## src/rtl/sram_mem_port.sv

```systemverilog
// Memory-stage port to a 16-bit asynchronous SRAM: each 32-bit load or store is
// split into a low and a high halfword phase, freezing the pipeline meanwhile.
module sram_mem_port #(
    parameter int WAIT_CYCLES = 2,
    parameter int BASE_ADDR   = 1024
) (
    input  logic        clk,
    input  logic        rst,
    input  logic        MEM_R_EN,
    input  logic        MEM_W_EN,
    input  logic [31:0] ALU_result,
    input  logic [31:0] ST_val,
    output logic        ready,
    output logic [31:0] read_data,
    output logic [17:0] SRAM_ADDR,
    output logic [15:0] SRAM_DQ_OUT,
    output logic        SRAM_DQ_OE,
    input  logic [15:0] SRAM_DQ_IN,
    output logic        SRAM_WE_N,
    output logic [1:0]  fsm_state
);

    typedef enum logic [1:0] {
        IDLE = 2'd0,
        LOW  = 2'd1,
        HIGH = 2'd2,
        DONE = 2'd3
    } state_t;

    localparam logic [3:0]  WAIT_LAST = WAIT_CYCLES[3:0];
    localparam logic [31:0] BASE      = BASE_ADDR[31:0];

    state_t      state;
    state_t      state_next;
    logic [3:0]  counter;
    logic [31:0] addr_q;
    logic [31:0] data_q;
    logic        write_q;
    logic        req;
    logic        phase_last;
    logic [16:0] word;

    assign req        = MEM_R_EN | MEM_W_EN;
    assign phase_last = (counter == WAIT_LAST);
    assign word       = 17'((addr_q - BASE) >> 2);
    assign ready      = ~req | (state == DONE);
    assign fsm_state  = state;

    // State register, phase counter, request latches and load capture.
    always_ff @(posedge clk) begin
        if (!rst) begin
            state     <= IDLE;
            counter   <= 4'd0;
            addr_q    <= 32'd0;
            data_q    <= 32'd0;
            write_q   <= 1'b0;
            read_data <= 32'd0;
        end else begin
            state <= state_next;
            if ((state == LOW || state == HIGH) && !phase_last) begin
                counter <= counter + 4'd1;
            end else begin
                counter <= 4'd0;
            end
            if (state == IDLE && req) begin
                addr_q  <= ALU_result;
                data_q  <= ST_val;
                write_q <= MEM_W_EN;
            end
            // Load halves are sampled on the final cycle of each phase.
            if (!write_q && phase_last && state == LOW) begin
                read_data[15:0] <= SRAM_DQ_IN;
            end
            if (!write_q && phase_last && state == HIGH) begin
                read_data[31:16] <= SRAM_DQ_IN;
            end
        end
    end

    always_comb begin
        state_next = state;
        case (state)
            IDLE: if (req) state_next = LOW;
            LOW:  if (phase_last) state_next = HIGH;
            HIGH: if (phase_last) state_next = DONE;
            DONE: state_next = IDLE;
            default: state_next = IDLE;
        endcase
    end

    // Bus outputs; reset forces the idle bus at once so an aborted store
    // cannot finish its WE pulse.
    always_comb begin
        SRAM_ADDR   = 18'd0;
        SRAM_DQ_OUT = 16'd0;
        SRAM_DQ_OE  = 1'b0;
        SRAM_WE_N   = 1'b1;
        if (rst) begin
            case (state)
                LOW: begin
                    SRAM_ADDR = {word, 1'b0};
                    if (write_q) begin
                        SRAM_DQ_OUT = data_q[15:0];
                        SRAM_DQ_OE  = 1'b1;
                        SRAM_WE_N   = phase_last;
                    end
                end
                HIGH: begin
                    SRAM_ADDR = {word, 1'b1};
                    if (write_q) begin
                        SRAM_DQ_OUT = data_q[31:16];
                        SRAM_DQ_OE  = 1'b1;
                        SRAM_WE_N   = phase_last;
                    end
                end
                default: ;
            endcase
        end
    end

endmodule
```

## config.mk

```make
export PLATFORM = ihp-sg13g2
export DESIGN_NAME = sram_mem_port
export DESIGN_NICKNAME = d
export VERILOG_FILES = /design/src/rtl/sram_mem_port.sv
export SDC_FILE = /design/constraint.sdc
export NUM_CORES = 1
export LEC_CHECK = 0
export BUFFER_PORTS_ARGS = -buffer_cell sg13g2_buf_4
export CAP_MARGIN = 20
export CELL_PAD_IN_SITES_DETAIL_PLACEMENT = 1
export CELL_PAD_IN_SITES_GLOBAL_PLACEMENT = 1
export CORE_ASPECT_RATIO = 0.8
export CORE_MARGIN = 24
export CORE_UTILIZATION = 41
export CTS_CLUSTER_DIAMETER = 150
export DETAILED_ROUTE_END_ITERATION = 8
export PLACE_DENSITY_LB_ADDON = 0.1
export SLEW_MARGIN = 15
export SYNTH_ARGS = -nofsm -noshare
export SYNTH_HDL_FRONTEND = slang
export SYNTH_SLANG_ARGS = --single-unit
```

## constraint.sdc

```tcl
create_clock -name clk -period 1.4 [get_ports clk]
set_clock_uncertainty 0.1 [all_clocks]
set_input_delay 0.28 -clock clk [delete_from_list [all_inputs] [get_ports clk]]
set_output_delay 0.28 -clock clk [all_outputs]
set_load 0.01 [all_outputs]
```

==> summary.md, run 1 <==
| Metric | Value |
|---|---|
| Worst hold path class | `in -> reg` |
| Finished Cell Area | `12300 um2` |
| Clock transition at the registers of the reported paths | `0.03 ns` |
| Netlist Area Pre-Place | `8360 um2` |
| CTS tree | `done` |
| Initial Util | `42.0%` |
| Total grt overflow | `0` |
| Mapped Cells | `473` |
| TAP cells | `0` |
| Global-route usage over all layers | `7.95%` |
| Share of cells above drive strength 1 | `29.7%` |
| Clock power frac | `37.5%` |
| DRC viols | `0` |
| P per Cell Area | `548 nW/um2` |
| Antenna cells | `0` |
| Leakage | `0.503 uW` |
| Clock Latency Late Sink | `0.29 ns` |
| Crit path DAT | `1.14 ns` |
| I/O Buffers | `139` |
| Vias per cell | `5.42` |
| Final setup violating endpoints | `33` |
| CP cell instances | `or3_1, or3_1, mux2_2, buf_8` |
| Worst setup SP type | `flip-flop` |
| Sw frac | `17.4%` |
| TritonCTS Buffers | `17` |
| Syn-to-layout area delta | `47.4%` |
| Max-cap violations | `0` |
| Core footprint | `19900 um2` |
| Sequential Power Share | `53.0%` |
| Multi-input logic area | `3480 um2` |
| Gate power share | `9.5%` |
| Most frequent CP cell | `or3_1` |
| Routed WL | `21800 um` |
| Critical-path top delay cell | `dfrbpq_1` |
| RSZ-0062 raised after global routing | `true` |
| Critical Path RT | `1.02 ns` |
| DR pass1 iterations | `4` |
| Failing checks | `max-fanout violations, negative setup slack` |
| Fmax | `0.659 GHz` |
| Critical path endpoint category | `primary output` |
| DRT antenna net count | `0` |
| Yosys reg bits | `88` |
| # H-tree levels | `4` |
| Clk root buf | `buf_8` |
| DRT iter0 DRCs | `199` |
| Cell Rows | `33` |
| Final hold violations | `0` |
| Hpwl dp | `17100 um` |
| Final worst slack | `-0.118 ns` |
| NetSw | `1170 uW` |
| Vias in the first global route | `4656` |
| IO Pins | `155` |
| Wirelength per Cell | `28.4 um` |
| Distinct cells, synth | `34` |
| Initial antenna violation count | `0` |
| Placed Area | `11000 um2` |
| CP Max Fanout | `5` |
| Register area | `4320 um2` |
| CTS sink cnt | `88` |
| Status | `complete, but fails checks` |
| # fillers | `1266` |
| Max incr delay on CP | `0.21 ns` |
| Rel. slew slack | `92.1%` |
| Post-Syn Area per Cell | `17.7 um2` |
| Sequential fraction of the synthesis area | `51.6%` |
| Total power | `6750 uW` |
| Worst VDD drop | `0.00508 V` |
| Die Y | `176 um` |
| Max-fanout violation count | `1` |
| Clock period minus worst slack | `1.52 ns` |
| Final count of pins violating max slew | `0` |
| Nets | `846` |
| Synth Warn # | `1` |
| Synth Flop Type | `dfrbpq_1` |
| Path type of the worst setup path | `reg -> out` |
| Int Power | `5580 uW` |
| Share of the clock period used by the worst path | `108%` |
| Final Util | `61.9%` |
| GP Congestion | `0.511` |
| Total die area | `36500 um2` |
| Slew @ Worst Pin | `0.199 ns` |
| Chip Width | `208 um` |
| First-pass GRT wire length | `32700 um` |
| Largest net degree at the start of global routing | `17` |
| Vias | `4166` |
| Clock Path Buffers | `2` |
## kinds of logic (layout without fill, tap and decap cells)
kind of cell	Yosys count	count (layout)	share of synthesized area (%)
and+or+nand+nor	163	163	17.8
muxes	33	33	7.30
DFF	88	88	51.6
other	1	88	0.0868
xor gates and xnor gates	6	6	1.04
AOI/OAI and AO/OA	129	129	14.5
buffers and inverters	53	261	7.75
## cells in the mapped netlist, types with 6 or more instances
cell / count / area [um2]
a21oi_1: 56 / 508
a22oi_1: 16 / 174
and2_1: 58 / 526
buf_1: 18 / 131
buf_2: 21 / 191
dfrbpq_1: 88 / 4310
mux2_1: 27 / 490
mux2_2: 6 / 120
nand3_1: 50 / 454
nor2_1: 25 / 181
o21ai_1: 55 / 499
or2_1: 7 / 63.5
## layer usage
layer   wire (um)  GRT usage (%)  up-vias
Metal5          0              0        -
Metal4        136              0        0
Metal3       9360           12.4       32
Metal2      12300           20.1     1924
Metal1          -              -     2210
## flip-flops by register name (all words and copies together), names as in the netlist
name       flops
write_q        1
read_data     32
data_q        32
addr_q        17
counter        4
fsm_state      2
## worst paths after layout
path	cells past startpoint	slack [ns]	startpoint	end
hold / removal	3	0.05	ST_val[8]	data_q[8]
setup / recovery	4	-0.12	addr_q[14]	SRAM_ADDR[17]
hold reg to reg	2	0.21	addr_q[3]	addr_q[3]
setup reg to reg	6	0.09	fsm_state[1]	read_data[1]
## power by group through the flow
stage / sequential (uW) / combinational [uW] / clock, uW
floorplan: 3590 / 311 / 0
global placement: 3600 / 547 / 0
detailed placement: 3600 / 563 / 0
CTS: 3580 / 617 / 2580
global route: 3580 / 704 / 2690
finish: 3580 / 641 / 2530
## stage by stage
stage	hold slack (ns)	std cells	TNS (ns)	setup WS (ns)
2_1_floorplan	0.182	560	0	0.198
3_3_place_gp	0.194	728	0	0.0184
3_5_place_dp	0.197	729	0	0.00727
4_1_cts	0.0358	769	-2.55	-0.138
5_1_grt	0.0346	768	-4.64	-0.190
6_report	0.0538	768	-1.88	-0.118
## layout make-up
type                            instances  area share, %
Sequential cell                        88           35.1
Multi-Input combinational cell        331           28.2
Timing Repair Buffer                  233           24.9
Clock buffer                           17           6.09
Tie cell                               88           5.19
Clock inverter                          8          0.354
Inverter                                3          0.133
## layout by cell type, fill, tap and decap left out, drive strengths merged
master / count
buf: 250
tiehi: 88
dfrbpq: 88
and2: 58
a21oi: 56
o21ai: 55
nand3: 50
mux2: 33
nor2: 25
a22oi: 16
inv: 11
or2: 8
nand2: 6
xor2: 5
nor2b: 4
or3: 3
nand2b: 3
nor4: 2
nor3: 2
or4: 1
a21o: 1
and3: 1
a221oi: 1
xnor2: 1
## what timing repair did
action | 4_1_cts | 5_1_grt
resized for setup | 47 | 22
pin swaps | 17 | 17
hold buffers | 0 | 0
setup endpoints to repair | 37 | 44
setup buffers | 15 | 2
## critical path: cells and delay by family, from the launching register on
family	cells	cell delay, ns
and+or+nand+nor	2	0.38
buffers and inverters	1	0.09
muxes	1	0.17
DFF	1	0.21
(Power assumes the default switching activity.)
==> run 2, diff against run 1 <==
Settings changed: SKIP_LAST_GASP set to 1.
==> run 2 against run 1 <==
  * The run still ends with max-fanout violations, negative setup slack unresolved
  * Sequential cell count did not move
  * Via count fell by 0.86%
  * Cell area fell by 0.54%
  * Sequential share of layout area rose by 0.19 points
  * Non-clock buffer count rose by 1
  * First-iteration DRC count fell by 9.0%
  * Setup slack improved by 0.0013 ns
  * Critical path type unchanged
  * Critical endpoint is now SRAM_DQ_OUT[15]
==> summary.md, run 2 (synthesized netlist as in run 1, its figures left out) <==
| Metric | Value |
|---|---|
| NetSw | `1170 uW` |
| Critical path endpoint category | `primary output` |
| Die Y | `176 um` |
| Clock power frac | `37.6%` |
| First-pass GRT wire length | `32800 um` |
| Worst setup SP type | `flip-flop` |
| Hpwl dp | `17100 um` |
| Final worst slack | `-0.117 ns` |
| DRT antenna net count | `0` |
| Max incr delay on CP | `0.19 ns` |
| Max-fanout violation count | `1` |
| Total die area | `36500 um2` |
| Sequential Power Share | `53.0%` |
| Wirelength per Cell | `28.3 um` |
| WHS Path Cells | `3` |
| DR pass1 iterations | `4` |
| IO Pins | `155` |
| Final Hold Slack | `0.0540 ns` |
| Vias per cell | `5.37` |
| Clock period minus worst slack | `1.52 ns` |
| Path type of the worst setup path | `reg -> out` |
| CTS Hold Bufs | `0` |
| Most common cell after layout, fill and taps aside | `buf_4` |
| Final count of pins violating max slew | `0` |
| Initial antenna violation count | `0` |
| DRC viols | `0` |
| Total grt overflow | `0` |
| Worst Reg2Reg Path Length in Cells | `11` |
| I/O Buffers | `139` |
| Rel. slew slack | `92.2%` |
| Final std cells w/o fill | `769` |
| Sw frac | `17.3%` |
| GP Congestion | `0.511` |
| Routed WL | `21800 um` |
| Worst r2r dst | `counter[1]` |
| Biggest regs | `data_q x32, read_data x32, addr_q x17` |
| RSZ-0062 raised after global routing | `true` |
| Syn-to-layout area delta | `46.5%` |
| Clock Latency Late Sink | `0.29 ns` |
| TritonCTS Buffers | `17` |
| DP Cell Count | `729` |
| CP Max Fanout | `8` |
| Initial Util | `42.0%` |
| Worst VDD drop | `0.00932 V` |
| Antenna cells | `0` |
| Slew @ Worst Pin | `0.196 ns` |
| P per Cell Area | `550 nW/um2` |
| Clk root buf | `buf_8` |
| Top delay family on crit path | `buffers and inverters` |
| Final Util | `61.6%` |
| Vias in the first global route | `4662` |
| Int Power | `5570 uW` |
| CP cell instances | `buf_2, nor2b_2, buf_8, a22oi_1, nor2_2, buf_8` |
| Core footprint | `19900 um2` |
| R2r setup slk | `0.08 ns` |
| Share of cells above drive strength 1 | `29.3%` |
| Final setup violating endpoints | `33` |
| Largest net degree at the start of global routing | `17` |
| Nets | `847` |
| Gate power share | `9.4%` |
| CTS sink cnt | `88` |
| Vias | `4130` |
| Clock transition at the registers of the reported paths | `0.03 ns` |
| Most frequent CP cell | `buf_8` |
| Fmax | `0.659 GHz` |
| Share of the clock period used by the worst path | `108%` |
| Crit path DAT | `1.14 ns` |
| WHS Endpoint | `data_q[8]` |
| Cell Rows | `33` |
| Commonest cells after routing, fill and taps aside | `buf_4, tiehi, dfrbpq_1, buf_1, o21ai_1` |
| Worst Path Buf+Inv | `3` |
| Clock Path Buffers | `2` |
| Setup tns final | `-2.71 ns` |
| TAP cells | `0` |
| Max-cap violations | `0` |
| Critical Path RT | `1.02 ns` |
| Status | `complete, but fails checks` |
| Total power | `6740 uW` |
| Failing checks | `max-fanout violations, negative setup slack` |
| Critical-path top delay cell | `dfrbpq_2` |
| # fillers | `1274` |
| DRT iter0 DRCs | `181` |
| Chip Width | `208 um` |
| Leakage | `0.504 uW` |
| Worst hold path class | `in -> reg` |
| Reg2Reg Launch Point | `fsm_state[0]` |
| Final hold violations | `0` |
| # H-tree levels | `4` |
| CTS tree | `done` |
| Hold Path Origin | `ST_val[8]` |
| Global-route usage over all layers | `7.98%` |
run 2: cell count changes in the layout (fill, tap and decap cells not counted):
cell    delta
nor2_2     -1
buf_4      +1
and2_1     +1
buf_2      +3
buf_8      -5
nor2_1     +1
and2_2     -1
buf_1      +2
run 2: power groups by stage:
stage	Combinational [uW]	Sequential [uW]	Clock, uW
after floorplan	311	3590	0
after global placement	547	3600	0
after detailed placement	563	3600	0
after CTS	613	3580	2580
after global routing	695	3580	2690
final	632	3580	2530
run 2: stage by stage:
step,worst slack [ns],area (um2)
floorplan,0.198,8990
global placement,0.0184,11000
detailed placement,0.00727,11000
CTS,-0.138,12200
global route,-0.206,12200
finish,-0.117,12200
run 2: worst register-to-register path: cells and delay by family, from the launching register on:
kind / cells / stage delay (ns)
buf+inv: 8 / 0.62
simple gates: 2 / 0.18
flops: 1 / 0.19
xor+xnor: 1 / 0.10
run 2: timing repair:
action	CTS	global route
gates resized for setup	43	21
setup buffers	15	7
endpoints found under the setup margin	37	44
pin swaps	15	15
cloned	0	0
run 2: worst max path at each step:
stage,start,endpoint,cells after the start
2_1_floorplan,fsm_state[1],SRAM_ADDR[1],5
3_3_place_gp,fsm_state[0],SRAM_DQ_OUT[15],6
3_5_place_dp,fsm_state[0],SRAM_DQ_OUT[15],6
4_1_cts,addr_q[10],SRAM_ADDR[17],4
5_1_grt,fsm_state[1],SRAM_ADDR[5],6
6_report,fsm_state[1],SRAM_DQ_OUT[15],6
run 2: cell type report:
type	instances	area [um2]	area share, %
clock buffer	17	749	6.12
clock inverter	8	43.5	0.356
inverter	3	16.3	0.133
multi-input combinational	331	3470	28.4
sequential	88	4320	35.3
tie	88	639	5.21
timing repair buffer	234	3010	24.5
run 2: layer usage:
metal   up-vias  routed length (um)  global-route usage (%)
Metal5        -                   0                       0
Metal4        0                 197                       0
Metal3       37                9310                    12.3
Metal2     1883               12200                    20.4
Metal1     2210                   -                       -
==> run 3, diff against run 2 <==
Settings changed: CORE_UTILIZATION 41 to 45.
Clock period 1.4 ns to 1.9 ns, I/O delays scaled along.
==> run 3 against run 2 <==
  * The run ends with max-fanout violations unresolved
  * Non-clock buffer count fell by 24
  * Sequential share of layout area increased by 1.5 points
  * Power fell by 27%
  * Combinational power decreased by 35%
  * Setup slack improved by 0.21 ns
  * Sequential cell count is the same
  * Die area is 6.7% lower
==> summary.md, run 3 (synthesized netlist as in run 1, its figures left out) <==
| Metric | Value |
|---|---|
| Max-cap violations | `0` |
| Share of cells above drive strength 1 | `24.6%` |
| Most common cell after layout, fill and taps aside | `buf_4` |
| Final count of pins violating max slew | `0` |
| Worst VDD drop | `0.0524 V` |
| Max incr delay on CP | `0.24 ns` |
| Chip Width | `200 um` |
| Reg2Reg Launch Point | `fsm_state[0]` |
| Max-fanout violation count | `1` |
| Critical-path top delay cell | `dfrbpq_1` |
| Placed Area | `10900 um2` |
| Commonest cells after routing, fill and taps aside | `buf_4, dfrbpq_1, tiehi, buf_1, and2_1` |
| Worst hold path class | `in -> reg` |
| Rel. slew slack | `84.7%` |
| CP cell instances | `xor2_1, nand2_2, buf_1, a21oi_1, buf_4` |
| Die Y | `170 um` |
| Critical path endpoint category | `primary output` |
| Clock transition at the registers of the reported paths | `0.03 ns` |
| Share of the clock period used by the worst path | `95.4%` |
| Initial antenna violation count | `0` |
| CP Max Fanout | `7` |
| Clock Path Buffers | `2` |
| DRC viols | `0` |
| Slew @ Worst Pin | `0.384 ns` |
| WHS Endpoint | `data_q[9]` |
| Leakage | `0.398 uW` |
| Worst r2r dst | `addr_q[3]` |
| Fmax | `0.552 GHz` |
| Clock period minus worst slack | `1.81 ns` |
| CTS tree | `done` |
| Setup tns final | `0 ns` |
| Clk root buf | `buf_8` |
| Hpwl dp | `16800 um` |
| IO Pins | `155` |
| Final setup violating endpoints | `0` |
| Clock Latency Late Sink | `0.30 ns` |
| Biggest regs | `data_q x32, read_data x32, addr_q x17` |
| Vias per cell | `5.52` |
| WHS Path Cells | `3` |
| Total grt overflow | `0` |
| Cell Rows | `31` |
| I/O Buffers | `139` |
| Largest net degree at the start of global routing | `17` |
| Vias | `4110` |
| CTS Hold Bufs | `0` |
| Antenna cells | `0` |
| Finished Cell Area | `11700 um2` |
| Hold Path Origin | `ST_val[9]` |
| Top delay family on crit path | `buffers and inverters` |
| Final hold violations | `0` |
| DRT antenna net count | `0` |
| DR pass1 iterations | `4` |
| Global-route usage over all layers | `8.59%` |
| Crit path DAT | `1.33 ns` |
| Status | `complete, but fails checks` |
| CTS sink cnt | `88` |
| Nets | `823` |
| GP Congestion | `0.539` |
| Critical Path RT | `1.42 ns` |
| R2r setup slk | `0.36 ns` |
| Wirelength per Cell | `28.6 um` |
| # H-tree levels | `4` |
| Initial Util | `46.9%` |
| P per Cell Area | `419 nW/um2` |
| Routed WL | `21300 um` |
| TritonCTS Buffers | `17` |
| Failing checks | `max-fanout violations` |
| TAP cells | `0` |
| Syn-to-layout area delta | `40.3%` |
| Path type of the worst setup path | `reg -> out` |
| Worst Path Buf+Inv | `2` |
| Vias in the first global route | `4614` |
| Core footprint | `17800 um2` |
| First-pass GRT wire length | `32900 um` |
| DRT iter0 DRCs | `271` |
| Total die area | `34000 um2` |
| Worst setup SP type | `flip-flop` |
| Worst Reg2Reg Path Length in Cells | `6` |
[run 3: what timing repair did]
action / CTS / global route
setup endpoints to repair: 15 / 22
setup buffers: 0 / 2
gates resized for setup: 4 / 5
pin swaps: 0 / 1
[run 3: per-stage QoR]
stage | hold slack, ns | instances | total power (uW) | worst slack [ns] | util [%]
2_1_floorplan | 0.182 | 560 | 2880 | 0.518 | -
3_3_place_gp | 0.195 | 718 | 3030 | 0.350 | 61.1
3_5_place_dp | 0.199 | 718 | 3050 | 0.255 | 61.1
4_1_cts | 0.134 | 743 | 4930 | -0.0172 | 65.6
5_1_grt | 0.137 | 745 | 5060 | -0.0120 | 65.8
6_report | 0.152 | 745 | 4910 | 0.0882 | 65.8
[run 3: worst max-delay path by stage]
stage	slack, ns	cells past startpoint	to	from
5_1_grt	-0.01	5	SRAM_ADDR[14]	fsm_state[0]
3_3_place_gp	0.35	6	SRAM_DQ_OUT[0]	fsm_state[0]
4_1_cts	-0.02	6	SRAM_DQ_OUT[6]	fsm_state[0]
3_5_place_dp	0.26	6	SRAM_DQ_OUT[6]	fsm_state[0]
6_report	0.09	5	SRAM_ADDR[14]	fsm_state[0]
2_1_floorplan	0.52	4	SRAM_DQ_OUT[10]	rst
[run 3: report_power, final]
group | switching (uW) | internal (uW)
Sequential | 32.5 | 2600
Combinational | 222 | 189
Clock | 597 | 1270
Total | 851 | 4060
[run 3: worst register-to-register path: stages, from the launching register on]
cell and delay (ns):
dfrbpq_1 0.23, buf_2 0.14, nor2_1 0.32, buf_4 0.22, buf_1 0.19, nand3_1 0.14
a21oi_1 0.08
[run 3: metal layers]
layer / vias to the layer above / wire length (um) / track usage, %
Metal4: 0 / 204 / 0.0914
Metal2: 1892 / 12000 / 22.3
Metal1: 2166 / - / -
Metal5: - / 0 / 0
Metal3: 52 / 9150 / 13.0
[run 3: layout make-up]
| class | count | area [um2] |
|---|---|---|
| timing repair buffer | 210 | 2570 |
| clock buffer | 17 | 749 |
| clock inverter | 8 | 43.5 |
| multi-input combinational | 331 | 3400 |
| fill | 1137 | 6100 |
| sequential | 88 | 4310 |
| tie | 88 | 639 |
| inverter | 3 | 16.3 |
